## src/rtl/defines.vh

```
// Shared widths for the register-file writeback path.
//   HART_NUM   - number of hardware threads
//   HART_ID_W  - width of a hart identifier
//   REG_ADDR_W - width of an architectural register address
//   XLEN       - register data width
`ifndef DEFINES_VH
`define DEFINES_VH
`define HART_NUM   2
`define HART_ID_W  1
`define REG_ADDR_W 5
`define XLEN       32
`endif

```

## src/rtl/wb_arbiter_pkg.sv

```systemverilog
// Types shared by the writeback arbiter and its LSU result queue.
//   wb_entry_t : one pending register write {hart_id, rd, wdata}
//   wb_sel_e   : which source wins the writeback port in a cycle
`include "defines.vh"

package wb_arbiter_pkg;

   typedef struct packed {
      logic [`HART_ID_W-1:0]  hart_id;
      logic [`REG_ADDR_W-1:0] rd;
      logic [`XLEN-1:0]       wdata;
   } wb_entry_t;

   typedef enum logic [1:0] {
      SEL_NONE = 2'd0,
      SEL_ALU  = 2'd1,
      SEL_LSU  = 2'd2
   } wb_sel_e;

   localparam int unsigned NUM_REGS = 2 ** `REG_ADDR_W;

   // x0 is hardwired zero, so a result targeting it is consumed but never written.
   function automatic logic writes_reg(input wb_entry_t e);
      return e.rd != '0;
   endfunction

endpackage

```

## src/rtl/wb_fifo2.sv

```systemverilog
// Two-entry FIFO holding LSU results waiting for the writeback port.
// Ports:
//   clk, rst_n  - clock, synchronous active-low reset (empties the queue)
//   push        - write push_data (ignored when full or in reset)
//   push_data   - entry to enqueue
//   pop         - discard the head entry (ignored when empty or in reset)
//   head        - oldest entry, valid only while count != 0
//   count       - number of stored entries (0..2)
`include "defines.vh"

module wb_fifo2
   import wb_arbiter_pkg::*;
(
   input  logic      clk,
   input  logic      rst_n,
   input  logic      push,
   input  wb_entry_t push_data,
   input  logic      pop,
   output wb_entry_t head,
   output logic [1:0] count
);

   wb_entry_t  mem [2];
   logic       wr_ptr;
   logic       rd_ptr;
   logic [1:0] count_q;
   logic       do_push;
   logic       do_pop;

   assign do_push = rst_n && push && (count_q != 2'd2);
   assign do_pop  = rst_n && pop  && (count_q != 2'd0);

   // NOTE: sequential state uses non-blocking assignments so every register
   // samples the pre-edge values, independent of statement order.
   always_ff @(posedge clk) begin
      if (!rst_n) begin
         wr_ptr  <= 1'b0;
         rd_ptr  <= 1'b0;
         count_q <= 2'd0;
      end else begin
         if (do_push) wr_ptr <= ~wr_ptr;
         if (do_pop)  rd_ptr <= ~rd_ptr;
         case ({do_push, do_pop})
            2'b10:   count_q <= count_q + 2'd1;
            2'b01:   count_q <= count_q - 2'd1;
            default: count_q <= count_q;
         endcase
      end
   end

   // NOTE: storage is not reset; count == 0 already marks it as empty, and
   // leaving data unreset keeps it plain flops without a reset mux.
   always_ff @(posedge clk) begin
      if (do_push) mem[wr_ptr] <= push_data;
   end

   assign head  = mem[rd_ptr];
   assign count = count_q;

endmodule

```

## src/rtl/wb_arbiter.sv

```systemverilog
// Register-file writeback arbiter between a single-cycle ALU result and a
// queued LSU/long-latency result, plus a per-hart pending-register scoreboard.
// Ports:
//   clk, rst_n                       - clock, synchronous active-low reset
//   alu_valid/ready/hart_id/rd/wdata - ALU result handshake (ready low while
//                                      the LSU queue is being forced through)
//   lsu_valid/ready/hart_id/rd/wdata - LSU result handshake into a 2-deep queue
//   iss_en/hart_id/rd                - mark a register pending on long-latency issue
//   chk_hart_id/rs1/rs2, busy_rs1/2  - combinational pending lookup for hazards
//   w_en/w_hart_id/waddr/wdata       - registered register-file write port
`include "defines.vh"

module wb_arbiter
   import wb_arbiter_pkg::*;
#(
   parameter int STARVE_MAX = 3
) (
   input  logic                   clk,
   input  logic                   rst_n,
   input  logic                   alu_valid,
   output logic                   alu_ready,
   input  logic [`HART_ID_W-1:0]  alu_hart_id,
   input  logic [`REG_ADDR_W-1:0] alu_rd,
   input  logic [`XLEN-1:0]       alu_wdata,
   input  logic                   lsu_valid,
   output logic                   lsu_ready,
   input  logic [`HART_ID_W-1:0]  lsu_hart_id,
   input  logic [`REG_ADDR_W-1:0] lsu_rd,
   input  logic [`XLEN-1:0]       lsu_wdata,
   input  logic                   iss_en,
   input  logic [`HART_ID_W-1:0]  iss_hart_id,
   input  logic [`REG_ADDR_W-1:0] iss_rd,
   input  logic [`HART_ID_W-1:0]  chk_hart_id,
   input  logic [`REG_ADDR_W-1:0] chk_rs1,
   input  logic [`REG_ADDR_W-1:0] chk_rs2,
   output logic                   busy_rs1,
   output logic                   busy_rs2,
   output logic                   w_en,
   output logic [`HART_ID_W-1:0]  w_hart_id,
   output logic [`REG_ADDR_W-1:0] waddr,
   output logic [`XLEN-1:0]       wdata
);

   localparam int CNT_W = (STARVE_MAX < 1) ? 1 : $clog2(STARVE_MAX + 1);
   localparam logic [CNT_W-1:0] STARVE_LIM = CNT_W'(STARVE_MAX);

   wb_entry_t          alu_entry;
   wb_entry_t          lsu_entry;
   wb_entry_t          q_head;
   wb_entry_t          sel_entry;
   wb_sel_e            sel;
   logic [1:0]         q_count;
   logic               q_empty;
   logic               q_push;
   logic               q_pop;
   logic               force_lsu;
   logic [CNT_W-1:0]   starve_q;
   logic [NUM_REGS-1:0] pending     [`HART_NUM];
   logic [NUM_REGS-1:0] pending_nxt [`HART_NUM];

   assign alu_entry = '{hart_id: alu_hart_id, rd: alu_rd, wdata: alu_wdata};
   assign lsu_entry = '{hart_id: lsu_hart_id, rd: lsu_rd, wdata: lsu_wdata};

   // ---------------- LSU result queue ----------------
   assign q_empty   = (q_count == 2'd0);
   assign lsu_ready = rst_n && (q_count != 2'd2);
   assign q_push    = lsu_valid && lsu_ready;
   assign q_pop     = (sel == SEL_LSU);

   wb_fifo2 u_fifo (
      .clk       (clk),
      .rst_n     (rst_n),
      .push      (q_push),
      .push_data (lsu_entry),
      .pop       (q_pop),
      .head      (q_head),
      .count     (q_count)
   );

   // ---------------- arbitration ----------------
   // Once the queue head has lost STARVE_MAX cycles in a row, the ALU is
   // back-pressured for one cycle so the head is guaranteed to drain.
   assign force_lsu = (starve_q == STARVE_LIM);
   assign alu_ready = rst_n && !force_lsu;

   // NOTE: every combinational output gets a default first so no path
   // leaves it unassigned, which would otherwise infer a latch.
   always_comb begin
      sel = SEL_NONE;
      if (rst_n) begin
         if (force_lsu && !q_empty)      sel = SEL_LSU;
         else if (alu_valid && alu_ready) sel = SEL_ALU;
         else if (!q_empty)              sel = SEL_LSU;
      end
   end

   always_comb begin
      sel_entry = '0;
      case (sel)
         SEL_ALU: sel_entry = alu_entry;
         SEL_LSU: sel_entry = q_head;
         default: sel_entry = '0;
      endcase
   end

   always_ff @(posedge clk) begin
      if (!rst_n) begin
         starve_q <= '0;
      end else if (q_empty || q_pop) begin
         starve_q <= '0;
      end else if (starve_q != STARVE_LIM) begin
         starve_q <= starve_q + CNT_W'(1);
      end
   end

   // ---------------- registered write port ----------------
   always_ff @(posedge clk) begin
      if (!rst_n) begin
         w_en      <= 1'b0;
         w_hart_id <= '0;
         waddr     <= '0;
         wdata     <= '0;
      end else begin
         w_en      <= (sel != SEL_NONE) && writes_reg(sel_entry);
         w_hart_id <= sel_entry.hart_id;
         waddr     <= sel_entry.rd;
         wdata     <= sel_entry.wdata;
      end
   end

   // ---------------- pending-register scoreboard ----------------
   // The clear is applied before the set so an issue to the same register
   // in the cycle its previous result retires keeps it pending.
   always_comb begin
      pending_nxt = pending;
      if (q_pop && writes_reg(q_head))
         pending_nxt[q_head.hart_id][q_head.rd] = 1'b0;
      if (rst_n && iss_en && (iss_rd != '0))
         pending_nxt[iss_hart_id][iss_rd] = 1'b1;
      for (int h = 0; h < `HART_NUM; h++)
         pending_nxt[h][0] = 1'b0;
   end

   always_ff @(posedge clk) begin
      if (!rst_n) begin
         for (int h = 0; h < `HART_NUM; h++)
            pending[h] <= '0;
      end else begin
         pending <= pending_nxt;
      end
   end

   assign busy_rs1 = (chk_rs1 != '0) && pending[chk_hart_id][chk_rs1];
   assign busy_rs2 = (chk_rs2 != '0) && pending[chk_hart_id][chk_rs2];

endmodule

```

## config.mk

```make
export PLATFORM = ihp-sg13g2
export DESIGN_NAME = wb_arbiter
export DESIGN_NICKNAME = d
export VERILOG_FILES = /design/src/rtl/wb_arbiter_pkg.sv /design/src/rtl/wb_fifo2.sv /design/src/rtl/wb_arbiter.sv
export VERILOG_INCLUDE_DIRS = /design/src /design/src/rtl
export SDC_FILE = /design/constraint.sdc
export NUM_CORES = 1
export LEC_CHECK = 0
export BUFFER_PORTS_ARGS = -buffer_cell sg13g2_buf_1
export CAP_MARGIN = 20
export CORE_UTILIZATION = 35
export CTS_CLUSTER_SIZE = 4
export DETAILED_ROUTE_END_ITERATION = 7
export PLACE_DENSITY = 0.56
export SLEW_MARGIN = 25
export SYNTH_ARGS = -nofsm -noshare
export SYNTH_HDL_FRONTEND = slang
export SYNTH_SLANG_ARGS = --single-unit
```

## constraint.sdc

```tcl
create_clock -name clk -period 1.13 [get_ports clk]
set_input_delay 0.0565 -clock clk [delete_from_list [all_inputs] [get_ports clk]]
set_output_delay 0.0565 -clock clk [all_outputs]
set_load 0.1 [all_outputs]
```

## ihp-sg13g2_excerpts/config.mk

```make
# Excerpt of ihp-sg13g2/config.mk
# The design's config.mk overrides what is set with ?=.
export DONT_USE_CELLS += \
sg13g2_lgcp_1 \
sg13g2_sighold \
sg13g2_slgcp_1 \
sg13g2_dfrbp_2
export IO_PLACER_V ?= Metal2
export IO_PLACER_H ?= Metal3
export MIN_ROUTING_LAYER    ?= Metal2
export MAX_ROUTING_LAYER    ?= Metal5
```

## ihp-sg13g2_excerpts/tech.lef

```lef
# Excerpt of ihp-sg13g2/lef/sg13g2_tech.lef
LAYER Metal1
  TYPE ROUTING ;
  DIRECTION HORIZONTAL ;
  PITCH 0.42 ;
  WIDTH 0.16 ;
END Metal1
LAYER Metal2
  TYPE ROUTING ;
  DIRECTION VERTICAL ;
  PITCH 0.48 ;
  WIDTH 0.20 ;
END Metal2
LAYER Metal3
  TYPE ROUTING ;
  DIRECTION HORIZONTAL ;
  PITCH 0.42 ;
  WIDTH 0.20 ;
END Metal3
LAYER Metal4
  TYPE ROUTING ;
  DIRECTION VERTICAL ;
  PITCH 0.48 ;
  WIDTH 0.20 ;
END Metal4
LAYER Metal5
  TYPE ROUTING ;
  DIRECTION HORIZONTAL ;
  PITCH 0.42 ;
  WIDTH 0.20 ;
END Metal5
# Excerpt of ihp-sg13g2/lef/sg13g2_stdcell.lef
SITE CoreSite
  CLASS CORE ;
  SIZE 0.48 BY 3.78 ;
END CoreSite
```

## ihp-sg13g2_excerpts/setRC.tcl

```tcl
# Excerpt of ihp-sg13g2/setRC.tcl
# kohm/um and pF/um, for estimates until the routed wires are extracted.
set_layer_rc -layer Metal2 -resistance 2.53519E-03 -capacitance 1.69121E-04
set_layer_rc -layer Metal3 -resistance 1.54329E-03 -capacitance 1.82832E-04
set_layer_rc -layer Metal4 -resistance 6.31424E-04 -capacitance 1.66454E-04
set_layer_rc -layer Metal5 -resistance 6.84051E-04 -capacitance 8.57431E-05
set_wire_rc -signal -resistance 2.07259E-03 -capacitance 1.73072E-04
set_wire_rc -clock -resistance 2.48603E-03 -capacitance 1.44812E-04
```

## ihp-sg13g2_excerpts/cells.lib

```liberty
/* An excerpt, not the whole library; the values are those that the flow read. Cells: for some kinds
   of gate, the type with the most total area after synthesis of the first run. Some cells of the
   worst setup path after layout of the first run are included. Some of that path's arcs have their
   delay table, with only the index points near the path's slews and loads. Of an arc's conditions,
   only those that set its delay on the path are kept. The other tables are samples, cut to their
   first index points. Other cells, attributes and tables are omitted. */
/* ihp-sg13g2/lib/sg13g2_stdcell_typ_1p20V_25C.lib */
library (sg13g2_stdcell_typ_1p20V_25C) {
  delay_model : table_lookup;
  capacitive_load_unit (1,pf);
  leakage_power_unit : "1pW";
  time_unit : "1ns";
  voltage_unit : "1V";
  input_threshold_pct_fall : 50;
  input_threshold_pct_rise : 50;
  nom_temperature : 25;
  nom_voltage : 1.2;
  output_threshold_pct_fall : 50;
  output_threshold_pct_rise : 50;
  slew_lower_threshold_pct_fall : 20;
  slew_lower_threshold_pct_rise : 20;
  slew_upper_threshold_pct_fall : 80;
  slew_upper_threshold_pct_rise : 80;
  operating_conditions (sg13g2_stdcell_typ_1p20V_25C) {
    process : 1;
    temperature : 25;
    voltage : 1.2;
  }
  power_lut_template (POWER_7x7ds1) {
    variable_1 : input_transition_time;
    variable_2 : total_output_net_capacitance;
  }
  lu_table_template (TIMING_DELAY_7x7ds1) {
    variable_1 : input_net_transition;
    variable_2 : total_output_net_capacitance;
  }
  power_lut_template (passive_POWER_7x1ds1) {
    variable_1 : input_transition_time;
  }
  cell (sg13g2_a221oi_1) {
    area : 14.5152;
    pin (Y) {
      direction : "output";
      function : "!((A1*A2)+(B1*B2)+C1)";
      timing () {
        related_pin : "A1";
        timing_sense : negative_unate;
        timing_type : combinational;
        when : "(A2 * !B1 * !B2 * !C1)";
        cell_fall (TIMING_DELAY_7x7ds1) {
          index_1 ("0.0186, 0.0966, 0.174");
          index_2 ("0.001, 0.0234, 0.039");
          values ( \
            "0.0513112, 0.151401, 0.216943", \
            "0.0874307, 0.193523, 0.25923", \
            "0.111719, 0.232021, 0.300224" \
          );
        }
      }
      timing () {
        related_pin : "A2";
        timing_sense : negative_unate;
        timing_type : combinational;
        when : "(A1 * B1 * !B2 * !C1)";
        cell_rise (TIMING_DELAY_7x7ds1) {
          index_1 ("0.0186, 0.0966, 0.174");
          index_2 ("0.001, 0.0234, 0.039");
          values ( \
            "0.118621, 0.318279, 0.455509", \
            "0.148888, 0.349803, 0.48724", \
            "0.16945, 0.373222, 0.510878" \
          );
        }
      }
    }
    pin (A1) {
      direction : "input";
      capacitance : 0.00296655;
    }
    pin (A2) {
      direction : "input";
      capacitance : 0.00300247;
    }
    pin (B1) {
      direction : "input";
      capacitance : 0.00292453;
    }
    pin (B2) {
      direction : "input";
      capacitance : 0.00302059;
    }
    pin (C1) {
      direction : "input";
      capacitance : 0.0028559;
    }
  }
  cell (sg13g2_a22oi_1) {
    area : 10.8486;
    cell_leakage_power : 138.865;
    pin (Y) {
      direction : "output";
      function : "!((A1*A2)+(B1*B2))";
    }
    pin (A1) {
      direction : "input";
      capacitance : 0.00310361;
    }
    pin (A2) {
      direction : "input";
      capacitance : 0.00309569;
    }
    pin (B1) {
      direction : "input";
      capacitance : 0.00303787;
    }
    pin (B2) {
      direction : "input";
      capacitance : 0.00301539;
    }
  }
  cell (sg13g2_and4_1) {
    area : 14.5152;
    pin (X) {
      direction : "output";
      function : "(A*B*C*D)";
      timing () {
        related_pin : "A";
        timing_sense : positive_unate;
        timing_type : combinational;
        cell_rise (TIMING_DELAY_7x7ds1) {
          index_1 ("0.0186, 0.0966, 0.174");
          index_2 ("0.001, 0.0234, 0.039");
          values ( \
            "0.113783, 0.19665, 0.242218", \
            "0.14386, 0.227413, 0.2729", \
            "0.168425, 0.252895, 0.298685" \
          );
        }
      }
    }
    pin (A) {
      direction : "input";
      capacitance : 0.00236977;
    }
    pin (B) {
      direction : "input";
      capacitance : 0.00249579;
    }
    pin (C) {
      direction : "input";
      capacitance : 0.00249119;
    }
    pin (D) {
      direction : "input";
      capacitance : 0.00249915;
    }
  }
  cell (sg13g2_buf_8) {
    area : 23.5872;
    pin (X) {
      direction : "output";
      function : "A";
      timing () {
        related_pin : "A";
        timing_sense : positive_unate;
        timing_type : combinational;
        cell_fall (TIMING_DELAY_7x7ds1) {
          index_1 ("0.0966, 0.174");
          index_2 ("0.001, 0.1872");
          values ( \
            "0.100198, 0.166951", \
            "0.124937, 0.193854" \
          );
        }
      }
    }
    pin (A) {
      direction : "input";
      capacitance : 0.00856578;
    }
  }
  cell (sg13g2_dfrbpq_1) {
    area : 48.9888;
    cell_leakage_power : 510.516;
    pin (Q) {
      direction : "output";
      function : "IQ";
      timing () {
        related_pin : "CLK";
        timing_sense : non_unate;
        timing_type : rising_edge;
        cell_fall (TIMING_DELAY_7x7ds1) {
          index_1 ("0.0186, 0.0966");
          index_2 ("0.001, 0.0234");
          values ( \
            "0.154285, 0.209118", \
            "0.191894, 0.246853" \
          );
        }
      }
    }
    pin (CLK) {
      direction : "input";
      capacitance : 0.00276968;
      internal_power () {
        rise_power (passive_POWER_7x1ds1) {
          index_1 ("0.0186, 0.0966, 0.174");
          values ( \
            "0.0110468, 0.0106605, 0.0106869" \
          );
        }
      }
    }
    pin (D) {
      direction : "input";
      capacitance : 0.00141962;
    }
    pin (RESET_B) {
      direction : "input";
      capacitance : 0.00508666;
    }
    ff (IQ,IQN) {
      clear : "RESET_B'";
      clocked_on : "CLK";
      next_state : "D";
    }
  }
  cell (sg13g2_mux2_1) {
    area : 18.144;
    cell_leakage_power : 246.339;
    pin (X) {
      direction : "output";
      function : "(!S*A0)+(S*A1)";
      internal_power () {
        related_pin : "S";
        rise_power (POWER_7x7ds1) {
          index_1 ("0.0186, 0.0966, 0.174");
          index_2 ("0.001, 0.0234");
          values ( \
            "0.00907677, 0.00945737", \
            "0.00898543, 0.00934673", \
            "0.00895423, 0.00924473" \
          );
        }
      }
    }
    pin (A0) {
      direction : "input";
      capacitance : 0.00278055;
    }
    pin (A1) {
      direction : "input";
      capacitance : 0.00288461;
    }
    pin (S) {
      direction : "input";
      capacitance : 0.00505031;
    }
  }
  cell (sg13g2_mux4_1) {
    area : 38.1024;
    pin (X) {
      direction : "output";
      function : "(A0*(!S0*!S1))+(A1*(S0*!S1))+(A2*(!S0*S1))+(A3*(S0*S1))";
      timing () {
        related_pin : "A3";
        timing_sense : positive_unate;
        timing_type : combinational;
        cell_fall (TIMING_DELAY_7x7ds1) {
          index_1 ("0.0186, 0.0966, 0.174");
          index_2 ("0.001, 0.0234");
          values ( \
            "0.171646, 0.252591", \
            "0.202228, 0.283032", \
            "0.227146, 0.308496" \
          );
        }
      }
    }
    pin (A0) {
      direction : "input";
      capacitance : 0.0027824;
    }
    pin (A1) {
      direction : "input";
      capacitance : 0.00275974;
    }
    pin (A2) {
      direction : "input";
      capacitance : 0.00278105;
    }
    pin (A3) {
      direction : "input";
      capacitance : 0.00284281;
    }
    pin (S0) {
      direction : "input";
      capacitance : 0.00824878;
    }
    pin (S1) {
      direction : "input";
      capacitance : 0.00501805;
    }
  }
  cell (sg13g2_o21ai_1) {
    area : 9.072;
    cell_leakage_power : 126.64;
    pin (Y) {
      direction : "output";
      function : "!((A1+A2)*B1)";
    }
    pin (A1) {
      direction : "input";
      capacitance : 0.00337155;
    }
    pin (A2) {
      direction : "input";
      capacitance : 0.0033406;
    }
    pin (B1) {
      direction : "input";
      capacitance : 0.00320963;
    }
  }
}
```

* The excerpt's cells in the synthesized netlist of the first run *
cells by type
  library cell      count  area (um^2)
  dfrbpq_1          184    9,013.9
  mux2_1            121    2,195.4
  mux4_1            30     1,143.1
  a22oi_1           51     553.3
  o21ai_1           58     526.2
  buf_8             7      165.1
  a221oi_1          5      72.6
  and4_1            1      14.5
  other types (27)  359    3,035.5
  all cells         816    16,719.6

* Cell delays on the worst setup path of the routed design of the first run *
Extracted parasitics: loads include the wires, and delays are computed at the effective capacitance, not at the whole load.

start of the path
  kind = flip-flop to output port
  clock arrival at the launching flip-flop = 0.3715 ns

arc by arc
  library cell  timing arc  edges       input wire delay (ns)  slew at the input (ns)  load capacitance (pF)  arc delay (ns)
  dfrbpq_1      CLK->Q      rise->fall  0.0000                 0.0295                  0.0074                 0.1751
  mux4_1        A3->X       fall->fall  0.0001                 0.0317                  0.0044                 0.1890
  mux2_1        A0->X       fall->fall  0.0000                 0.0418                  0.0105                 0.1382
  a221oi_1      A2->Y       fall->rise  0.0002                 0.0554                  0.0034                 0.1539
  and4_1        A->X        rise->rise  0.0000                 0.1107                  0.0047                 0.1621
  a221oi_1      A1->Y       rise->fall  0.0000                 0.0453                  0.0092                 0.1009
  buf_8         A->X        fall->fall  0.0001                 0.1016                  0.1032                 0.1375

end of the path
  arrival = 1.4301 ns
  required time = 1.0735 ns
  slack = -0.3566 ns

==> results by group, run 1 <==
Clock tree
  • Worst skew pair latency: 380 ps
  • CTS tree: built
  • Clk sink count: around 180
  • Root Driver: buf_8
  • Clk slew on worst S/H paths: 30 ps
  • Total CTS buffers: about 50
  • Clock Tree Buf Depth: 3
  • H-tree depth: 5

Die
  • Initial Utilization: 35.6%
  • Row cnt: 57
  • Die W: around 250 µm
  • CORE AREA: approximately 0.047 mm²
  • I/O Pins: 141
  • Die area: 0.0643 mm²
  • # Taps: 0
  • Die height: 254 µm

Timing
  • Setup_tns: -1550 ps
  • Final min period: 1490 ps
  • RSZ-0062 raised after global routing: true
  • Final Setup Violations: 43
  • Worst-margin pin slew: 441 ps
  • Final hold slack: between 20 and 25 ps
  • Max-fanout violation count: 1
  • Clk_skew: 16.6 ps
  • Fmax: ~0.67 GHz
  • Rel. slew slack: 82.4%
  • Final worst path period share: 132%
  • Final Worst Setup Slack: -357 ps
  • Final Hold Fails: 0
  • Final-report max-slew violation count: 0

Pwr
  • Peak supply drop: 14800 µV
  • P_leak: 1640 nW
  • Pwr Density: 863 mW/mm²

Critical path
  • CP arrival: 1430 ps
  • Setup crit end kind: output port
  • Reg-to-Reg End: pending[8]
  • Reg2Reg Depth: 8
  • Flop-to-flop setup slack: -70 ps
  • Req. time, crit path: 1070 ps
  • Critical path fanouts, max: 2
  • Critical path type: reg2out
  • Startpoint types: flip-flop

Synth
  • Synthesized cell area: 0.0167 mm²
  • Mapped Cells: 816
  • Unique masters post-synth: 35
  • Top post-synthesis cells by count: dfrbpq_1, mux2_1, nand2_1
  • Post-Syn Area per Cell: 20.5 µm²
  • Count leader, synth: dfrbpq_1
  • Synth area leader: dfrbpq_1
  • Synth top area cells: dfrbpq_1, mux2_1, mux4_1
  • Leading register cell type out of synthesis: dfrbpq_1
  • FF+latch count, synth: 184
  • Synth Warn #: 1
  • Register area share after synthesis: 53.9%
  • Share of the synthesized area in the top cell type: 53.9%

Routing
  • Drt via density: approximately 5.5
  • Vias: about 7600
  • DRT iter0 DRCs: slightly above 300
  • 1st-pass router iterations: 4
  • DR WL/cell: ~27 µm
  • DRT Wirelength: 37700 µm
  • Wire length on Metal3: approximately 17000 µm
  • Metal4 Wirelength: 838 µm
  • Antenna-violating nets left: 0
  • Remaining DRCs: 0
  • Metal2 Routed Length: roughly 19000 µm

Status
  • Failing checks: max-fanout violations, negative setup slack
  • Status: complete, but fails checks

GRT
  • Gr usage total: 7.78%
  • Largest net degree at the start of global routing: 17
  • GR Util Metal2: 18.4%
  • Initial antenna violation count: 0
  • Global route hottest layer: Metal2
  • Grt Metal3 use: 13.1%
  • Gr ovfl total: 0
  • Global-route wire length before repair: around 58000 µm
  • Grt Metal4 use: 0.108%
  • Vias in the first global route: 8151

Cells and area
  • Non-Filler Instances: 1384
  • Ratio of cells with drive above 1 in the final layout: 12.9%
  • Finished Cell Area: 0.0234 mm²
  • Synthesis-to-finish area growth: 40.2%
  • Ant. Diodes: 0
  • # nets final: between 1000 and 1500

Worst hold path
  • Min-delay src: iss_rd[1]
  • Hold Crit Depth: 4
  • Hold Path Class: in2reg
  • Min-Delay Endpoint: pending[56]

Place
  • Post-DP HPWL: 28800 µm
  • Placed insts: roughly 1200
  • Pre-CTS setup slack: -138 ps
  • Placed inst area: 0.0202 mm²
  • Port-buffer cells: 140
  • GP Congestion: 0.544

Flow run
  • Max-cap violations: 0
## cells in the final DEF (no fill, tap or decap), drive strengths merged, types with 30 or more instances in the layout
cell,Yosys,layout
tiehi,1,184
dfrbpq,184,184
dlygate4sd3,0,77
nand2,70,70
a22oi,51,51
buf,71,371
inv,47,55
nor2,35,35
mux4,30,30
a21oi,58,58
mux2,121,121
o21ai,58,58
## worst max-delay path, stage by stage (launching register included)
cell and delay, ps:
dfrbpq_1 180, mux4_1 190, mux2_1 140, a221oi_1 150, and4_1 160, a221oi_1 100, buf_8 140
## per-layer routing
layer	up-vias	part of all wire (%)
Metal3	138	46
Metal1	4025	-
Metal4	2	2.2
Metal2	3415	51
Metal5	-	0.0080
## worst max path at each step
stage	startpoint	endpoint	slack, ps
final	pending[11]	busy_rs1	-360
after global routing	pending[13]	busy_rs1	-450
after CTS	pending[13]	busy_rs1	-410
after detailed placement	chk_hart_id	busy_rs2	-140
after global placement	chk_hart_id	busy_rs2	-140
after floorplan	chk_hart_id	busy_rs1	-540
## cell families (layout without fill, tap and decap cells)
group	Yosys count	in the layout	synth area share, %
AOI/OAI and AO/OA	175	175	10.3
xor gates and xnor gates	2	2	0.174
buffers and inverters	118	503	5.93
DFF	184	184	53.9
muxes	151	151	20.0
other	1	184	0.0434
and+or+nand+nor	185	185	9.65
## what timing repair did
item                       in CTS  in global routing
setup endpoints to repair      83                 90
hold endpoints to repair      116                  0
pin swaps                      58                 40
hold buffers                   77                  0
setup buffers                  13                 12
gates resized for setup        32                 29
## layout make-up
type                    count  area, µm²
flip-flops and latches    184       9030
tie cells                 184       1340
inverters                  47        259
clock inverters             8       43.5
multi-input cells         513       6790
fillers                  2625      23500
clock buffers              49       1500
repair buffers            399       4480
## where the power goes
group          internal, W  switching [W]
combinational      0.00166        0.00163
clock              0.00422        0.00207
sequential          0.0103       0.000370
total               0.0161        0.00407
## registers in the layout (all words and copies together) (netlist names), named ones only
register	flops
u_fifo.mem	76
pending	62
wdata	32
waddr	5
starve_q	2
u_fifo.count	2
u_fifo.rd_ptr	1
u_fifo.wr_ptr	1
w_en	1
w_hart_id	1
## through the flow
stage / utilization [%] / power [W]
2_1_floorplan: - / 0.0129
3_3_place_gp: 42.9 / 0.0136
3_5_place_dp: 42.9 / 0.0136
4_1_cts: 49.5 / 0.0203
5_1_grt: 49.9 / 0.0209
6_report: 49.9 / 0.0202
Note: power is estimated with default switching activity, not from simulation.
==> run 2: changes to the inputs <==
--- a/config.mk
+++ b/config.mk
@@ -6,6 +6,7 @@
 export SDC_FILE = /design/constraint.sdc
 export NUM_CORES = 1
 export LEC_CHECK = 0
+export ABC_AREA = 1
 export BUFFER_PORTS_ARGS = -buffer_cell sg13g2_buf_1
 export CAP_MARGIN = 20
 export CORE_UTILIZATION = 35
==> run 2 against run 1 <==
Effect of this change:
- worst setup slack improved by 63 ps
- final area increased by 3.5%
- critical endpoint is now busy_rs2
- sequential power about the same
- clock skew decreased by 7.8 ps
- fmax increased by 4.4%
- the flow still finishes with violations (max-fanout violations, negative setup slack)
==> results by group, run 2 <==
Synth
  • Synth top area cells: dfrbpq_1, o21ai_1, nand2_1 (was dfrbpq_1, mux2_1, mux4_1)
  • Share of the synthesized area in the top cell type: 52.6% (was 53.9%)
  • Synth area leader: dfrbpq_1 (unchanged)
  • Mapped Cells: 1121 (was 816)
  • Synth Warn #: 1 (unchanged)
  • Post-Syn Area per Cell: 15.3 µm² (was 20.5 µm²)
  • Synthesized cell area: 0.0171 mm² (was 0.0167 mm²)
  • FF+latch count, synth: 184 (unchanged)
  • Leading register cell type out of synthesis: dfrbpq_1 (unchanged)
  • Count leader, synth: nand2_1 (was dfrbpq_1)
  • Unique masters post-synth: 32 (was 35)
  • Top post-synthesis cells by count: nand2_1, dfrbpq_1, o21ai_1 (was dfrbpq_1, mux2_1, nand2_1)
  • Register area share after synthesis: 52.6% (was 53.9%)

Clock tree
  • Total CTS buffers: 49 (unchanged)
  • Clk sink count: 184 (unchanged)
  • Root Driver: buf_8 (unchanged)
  • Worst skew pair latency: 380 ps (about the same)
  • H-tree depth: 5 (unchanged)
  • Clk slew on worst S/H paths: 30 ps (about the same)
  • CTS tree: built (unchanged)
  • Clock Tree Buf Depth: 3 (unchanged)

Critical path
  • Critical path type: reg2out (unchanged)
  • Startpoint types: flip-flop (unchanged)
  • Worst path slowest cell: dfrbpq_1 (was mux4_1)
  • Worst path cell trace: inv_1 -> o21ai_1 -> buf_2 -> nand2_1 -> nand2_1 -> nor2_1 -> nand2_1 -> nand3_1 -> nand2_1 -> nand2b_1 -> nand2_2 -> buf_8 (was mux4_1 -> mux2_1 -> a221oi_1 -> and4_1 -> a221oi_1 -> buf_8)
  • Flop-to-flop setup slack: -120 ps (was -70 ps)
  • Req. time, crit path: 1070 ps (about the same)
  • CP top delay family: simple AND/OR/NAND/NOR gates (was multiplexers)
  • Most used cell, CP: nand2_1 (was a221oi_1)
  • Buf/Inv on CP: 3 (was 1)
  • CP arrival: 1370 ps (was 1430 ps)
  • Critical path fanouts, max: 2 (unchanged)
  • Setup crit end kind: output port (unchanged)
  • Crit-path max cell delay: 190 ps (about the same)

Routing
  • Vias: 9128 (was 7580)
  • 1st-pass router iterations: 5 (was 4)
  • Wire length on Metal3: 17900 µm (was 17500 µm)
  • DR WL/cell: 23.5 µm (was 27.2 µm)
  • Metal4 Wirelength: 1090 µm (was 838 µm)
  • DRT Wirelength: 40200 µm (was 37700 µm)
  • Metal2 Routed Length: 21200 µm (was 19400 µm)
  • Antenna-violating nets left: 0 (unchanged)
  • DRT iter0 DRCs: 440 (was 306)
  • Remaining DRCs: 0 (unchanged)
  • Drt via density: 5.34 (was 5.48)

Timing
  • Final Worst Setup Slack: -293 ps (was -357 ps)
  • Final Setup Violations: 59 (was 43)
  • Fmax: 0.703 GHz (was 0.673 GHz)
  • Final-report max-slew violation count: 0 (unchanged)
  • Clk_skew: 8.74 ps (was 16.6 ps)
  • Final worst path period share: 126% (was 132%)
  • Max-fanout violation count: 1 (unchanged)
  • Final min period: 1420 ps (was 1490 ps)
  • Rel. slew slack: 82.4% (about the same)
  • RSZ-0062 raised after global routing: true (unchanged)
  • Worst-margin pin slew: 442 ps (was 441 ps)
  • Final Hold Fails: 0 (unchanged)

Cells and area
  • Area occupied by multi-input gates: 0.00722 mm² (was 0.00679 mm²)
  • # nets final: 1799 (was 1476)
  • Commonest non-fill, non-tap cells in the layout: buf_1, tiehi, dfrbpq_1, o21ai_1, nand2_1 (was buf_1, tiehi, dfrbpq_1, mux2_1, dlygate4sd3_1)
  • Ratio of cells with drive above 1 in the final layout: 17.3% (was 12.9%)
  • Top Registers: u_fifo.mem: 76 flops, pending: 62 flops, wdata: 32 flops (unchanged)
  • Max FFs per register: 76 (unchanged)
  • Most flop-heavy register: u_fifo.mem (unchanged)
  • Fillers: 2832 (was 2625)
  • Most common cell after layout, fill and taps aside: buf_1 (unchanged)
  • Synthesis-to-finish area growth: 41.7% (was 40.2%)
  • Ant. Diodes: 0 (unchanged)
  • FF+latch area: 0.00902 mm² (was 0.00903 mm²)

Die
  • Die W: 256 µm (was 254 µm)
  • I/O Pins: 141 (unchanged)
  • CORE AREA: 0.0484 mm² (was 0.0470 mm²)
  • Initial Utilization: 35.4% (was 35.6%)
  • Row cnt: 58 (was 57)
  • Die area: 0.0656 mm² (was 0.0643 mm²)
  • # Taps: 0 (unchanged)
  • Die height: 256 µm (was 254 µm)

GRT
  • Initial antenna violation count: 0 (unchanged)
  • Gr usage total: 8.07% (was 7.78%)
  • Largest net degree at the start of global routing: 17 (unchanged)
  • Global-route wire length before repair: 61500 µm (was 57800 µm)
  • Gr ovfl total: 0 (unchanged)
  • Vias in the first global route: 9408 (was 8151)

Flow run
  • Max-cap violations: 0 (unchanged)

Place
  • Post-DP HPWL: 31100 µm (was 28800 µm)
  • Port-buffer cells: 140 (unchanged)
  • Pre-CTS setup slack: -224 ps (was -138 ps)
  • GP Congestion: 0.530 (was 0.544)

Pwr
  • Pwr Density: 826 mW/mm² (was 863 mW/mm²)
  • Tot Pwr: 0.0200 W (was 0.0202 W)
  • P_leak: 1670 nW (was 1640 nW)
  • Peak supply drop: 16900 µV (was 14800 µV)

Status
  • Failing checks: max-fanout violations, negative setup slack (unchanged)
  • Status: complete, but fails checks (unchanged)

Worst hold path
  • Hold Path Class: in2reg (unchanged)
==> run 2: cell count changes in the layout (fill, tap and decap cells not counted), moves of 19 or more <==
cell	delta
nand3_1	+115
nand2_1	+99
nor2_2	+19
mux4_1	-30
a21oi_1	+20
nand2_2	+41
nand2b_1	+35
mux2_1	-115
a21oi_2	+39
a22oi_1	-48
o21ai_1	+118
==> run 2: kinds of logic after synthesis <==
family / after synthesis / share of synthesized area [%]
simple gates: 478 / 23.2
compound gates: 299 / 16.3
flops: 184 / 52.6
xor+xnor: 1 / 0.0847
buf+inv: 155 / 7.42
mux: 3 / 0.318
other cells: 1 / 0.0424
==> run 2: worst paths after layout <==
| path | startpoint | cells after the start | to |
|---|---|---|---|
| worst max-delay path | pending[44] | 12 | busy_rs2 |
| worst max register to register | flip-flop | 11 | pending[13] |
| worst min register to register | u_fifo.rd_ptr | 1 | u_fifo.rd_ptr |
| worst min-delay path | alu_rd[2] | 5 | w_en |
==> run 2: per-layer routing <==
layer   vias up  GRT usage [%]  part of all wire, %
Metal5        -              0                    0
Metal4        0          0.139                  2.7
Metal3      168           13.3                   44
Metal2     4087           19.4                   53
Metal1     4873              -                    -
==> run 2: through the flow <==
step | instance area, µm² | hold WS (ps) | util, % | TNS, ps | cells
6_report | 24300 | 20.3 | 50.1 | -4270 | 1708
3_3_place_gp | 20700 | 217 | 42.7 | -2560 | 1529
3_5_place_dp | 20700 | 217 | 42.7 | -5140 | 1530
4_1_cts | 23700 | 7.77 | 49.0 | -1520 | 1678
2_1_floorplan | 19000 | 144 | - | -21220 | 1304
5_1_grt | 24300 | 10.3 | 50.1 | -9420 | 1708
==> run 2: cell type report <==
cell class | count | share of cell area (%)
Timing Repair Buffer | 427 | 19.3
Sequential cell | 184 | 37.2
Multi-Input combinational cell | 781 | 29.8
Clock buffer | 50 | 6.23
Inverter | 74 | 1.87
Clock inverter | 8 | 0.179
Tie cell | 184 | 5.50
==> run 2: power breakdown <==
group          total (W)  switching, W  internal [W]
Combinational    0.00341       0.00195       0.00145
Sequential        0.0103      0.000297       0.00999
Clock            0.00635       0.00211       0.00423
==> run 2: worst min-delay path, stage by stage <==
cell     delay, ps
buf_1           60
nand2_2         50
o21ai_1         60
nor2_2          60
nand4_1         40
==> run 2: timing repair <==
item / 4_1_cts / 5_1_grt
setup buffers: 12 / 50
gates resized for setup: 24 / 61
endpoints found under the hold margin: 120 / 0
hold buffers: 78 / 0
endpoints found under the setup margin: 70 / 110
pin swaps: 19 / 65
==> run 3: changes to the inputs <==
--- a/config.mk
+++ b/config.mk
@@ -12,6 +12,7 @@
 export CORE_UTILIZATION = 35
 export CTS_CLUSTER_SIZE = 4
 export DETAILED_ROUTE_END_ITERATION = 7
+export MAX_ROUTING_LAYER = Metal4
 export PLACE_DENSITY = 0.56
 export SLEW_MARGIN = 25
 export SYNTH_ARGS = -nofsm -noshare
==> run 3 against run 2 <==
Effect of this change:
- critical endpoint is now busy_rs1
- power shrank 0.36%
- core utilization shrank 0.079 points
- largest power group unchanged
- the flow still finishes with violations (max-fanout violations, negative setup slack)
- non-clock buffer count shrank 8
- final cell count shrank 0.47%
- via count shrank 0.27%
- worst setup slack gained 17 ps
- sequential power is essentially flat
- critical path depth shrank 1
- routed wire length shrank 0.18%
- hold slack is essentially flat
- first-iteration DRC count grew 4.5%
==> results by group, run 3 (synthesized netlist as in run 2, its figures left out) <==
Status
  • Status: complete, but fails checks (unchanged)
  • Failing checks: max-fanout violations, negative setup slack (unchanged)

Cells and area
  • Fillers: 2836 (was 2832)
  • Commonest non-fill, non-tap cells in the layout: buf_1, tiehi, dfrbpq_1, o21ai_1, nand2_1 (unchanged)
  • # nets final: 1791 (was 1799)
  • Max FFs per register: 76 (unchanged)
  • Top Registers: u_fifo.mem: 76 flops, pending: 62 flops, wdata: 32 flops (unchanged)
  • Synthesis-to-finish area growth: 41.5% (was 41.7%)
  • Ratio of cells with drive above 1 in the final layout: 16.8% (was 17.3%)
  • Final core utilization: 50.1% (about the same)
  • Most flop-heavy register: u_fifo.mem (unchanged)
  • Finished Cell Area: 0.0242 mm² (was 0.0243 mm²)
  • Ant. Diodes: 0 (unchanged)
  • Most common cell after layout, fill and taps aside: buf_1 (unchanged)

Clock tree
  • Clk sink count: 184 (unchanged)
  • Clock Tree Buf Depth: 3 (unchanged)
  • Worst skew pair latency: 380 ps (about the same)
  • Clk slew on worst S/H paths: 30 ps (about the same)
  • Total CTS buffers: 49 (unchanged)
  • H-tree depth: 5 (unchanged)
  • CTS tree: built (unchanged)
  • Root Driver: buf_8 (unchanged)

Timing
  • Worst-margin pin slew: 442 ps (about the same)
  • RSZ-0062 raised after global routing: true (unchanged)
  • Final-report max-slew violation count: 0 (unchanged)
  • Fmax: 0.711 GHz (was 0.703 GHz)
  • Final min period: 1410 ps (was 1420 ps)
  • Rel. slew slack: 82.4% (about the same)
  • Max-fanout violation count: 1 (unchanged)
  • Final worst path period share: 124% (was 126%)
  • Final Setup Violations: 33 (was 59)
  • Setup_tns: -2140 ps (was -4270 ps)
  • Final hold slack: 20.6 ps (was 20.3 ps)
  • Final Worst Setup Slack: -276 ps (was -293 ps)
  • Clk_skew: 17.9 ps (was 8.74 ps)
  • Final Hold Fails: 0 (unchanged)

GRT
  • Global-route wire length before repair: 61700 µm (was 61500 µm)
  • Gr ovfl total: 0 (unchanged)
  • Gr usage total: 11.2% (was 8.07%)
  • Largest net degree at the start of global routing: 17 (unchanged)
  • Vias in the first global route: 9465 (was 9408)
  • Initial antenna violation count: 0 (unchanged)

Critical path
  • Req. time, crit path: 1070 ps (about the same)
  • Critical path fanouts, max: 2 (unchanged)
  • Critical path type: reg2out (unchanged)
  • CP arrival: 1350 ps (was 1370 ps)
  • Crit-path max cell delay: 180 ps (was 190 ps)
  • Worst path slowest cell: dfrbpq_1 (unchanged)
  • Worst path cell trace: inv_1 -> o21ai_1 -> buf_2 -> nand2_1 -> nor2b_1 -> a21oi_1 -> nand2_1 -> nand2_1 -> nor2b_1 -> nor2_2 -> buf_8 (was inv_1 -> o21ai_1 -> buf_2 -> nand2_1 -> nand2_1 -> nor2_1 -> nand2_1 -> nand3_1 -> nand2_1 -> nand2b_1 -> nand2_2 -> buf_8)
  • Most used cell, CP: nand2_1 (unchanged)
  • Setup crit end kind: output port (unchanged)
  • Startpoint types: flip-flop (unchanged)

Die
  • Row cnt: 58 (unchanged)
  • Initial Utilization: 35.4% (unchanged)
  • Die area: 0.0656 mm² (unchanged)
  • Die height: 256 µm (unchanged)
  • I/O Pins: 141 (unchanged)
  • # Taps: 0 (unchanged)
  • Die W: 256 µm (unchanged)
  • CORE AREA: 0.0484 mm² (unchanged)

Flow run
  • Max-cap violations: 0 (unchanged)

Routing
  • DRT Wirelength: 40100 µm (was 40200 µm)
  • DRT iter0 DRCs: 460 (was 440)
  • Vias: 9103 (was 9128)
  • Drt via density: 5.35 (was 5.34)
  • Remaining DRCs: 0 (unchanged)
  • DR WL/cell: 23.6 µm (was 23.5 µm)
  • Antenna-violating nets left: 0 (unchanged)
  • 1st-pass router iterations: 5 (unchanged)

Worst hold path
  • Hold Path Class: in2reg (unchanged)

Pwr
  • Pwr Density: 824 mW/mm² (was 826 mW/mm²)
  • Peak supply drop: 15900 µV (was 16900 µV)
  • Tot Pwr: 0.0200 W (about the same)
  • P_leak: 1670 nW (about the same)

Place
  • Post-DP HPWL: 31100 µm (unchanged)
  • GP Congestion: 0.659 (was 0.530)
  • Port-buffer cells: 140 (unchanged)
  • Placed inst area: 0.0207 mm² (unchanged)
run 3: cell types whose count changed in the layout (fill, tap and decap cells not counted), sizes merged:
| cell | previous run | this run |
|---|---|---|
| buf | 399 | 391 |
run 3: per-layer routing:
layer,track usage (%),wire [µm]
Metal2,19.5,21100
Metal3,13.2,17800
Metal4,0.139,1170
Metal5,-,0
run 3: cell type report:
cell class              count  area [µm²]  area share (%)
clock buffers              50        1510            6.24
flip-flops and latches    184        9020            37.2
inverters                  74         445            1.83
multi-input cells         781        7220            29.8
clock inverters             8        43.5           0.180
repair buffers            419        4660            19.2
tie cells                 184        1340            5.51
run 3: path summary, 6_finish.rpt:
| path | startpoint | endpoint | slack, ps | cells after the start |
|---|---|---|---|---|
| worst max-delay path | pending[40] | busy_rs1 | -280 | 11 |
| worst min-delay path | iss_hart_id | pending[62] | 20 | 4 |
| worst max register to register | flip-flop | pending[13] | -110 | 9 |
| worst min register to register | u_fifo.rd_ptr | u_fifo.rd_ptr | 290 | 1 |
run 3: metrics by stage:
step | worst slack [ps] | instances
4_1_cts | -294 | 1678
2_1_floorplan | -190 | 1304
5_1_grt | -417 | 1700
3_5_place_dp | -224 | 1530
3_3_place_gp | -80.8 | 1529
6_report | -276 | 1700
run 3: worst max-delay path, delay by kind of cell, from the launching register on:
kind / cells / cell delay, ps
AO/OA/AOI/OAI: 2 / 170
buffers and inverters: 3 / 280
flip-flops: 1 / 180
AND/OR/NAND/NOR: 6 / 350
run 3: power by group:
group,switching [W],internal [W]
logic,0.00193,0.00141
clock network,0.00210,0.00423
registers,0.000299,0.00999
total,0.00434,0.0156
run 3: what timing repair did:
item                                    in CTS  in global routing
hold buffers                                78                  0
endpoints found under the hold margin      120                  0
gates resized for setup                     24                 53
endpoints found under the setup margin      70                 86
setup buffers                               12                 36
pin swaps                                   19                 63
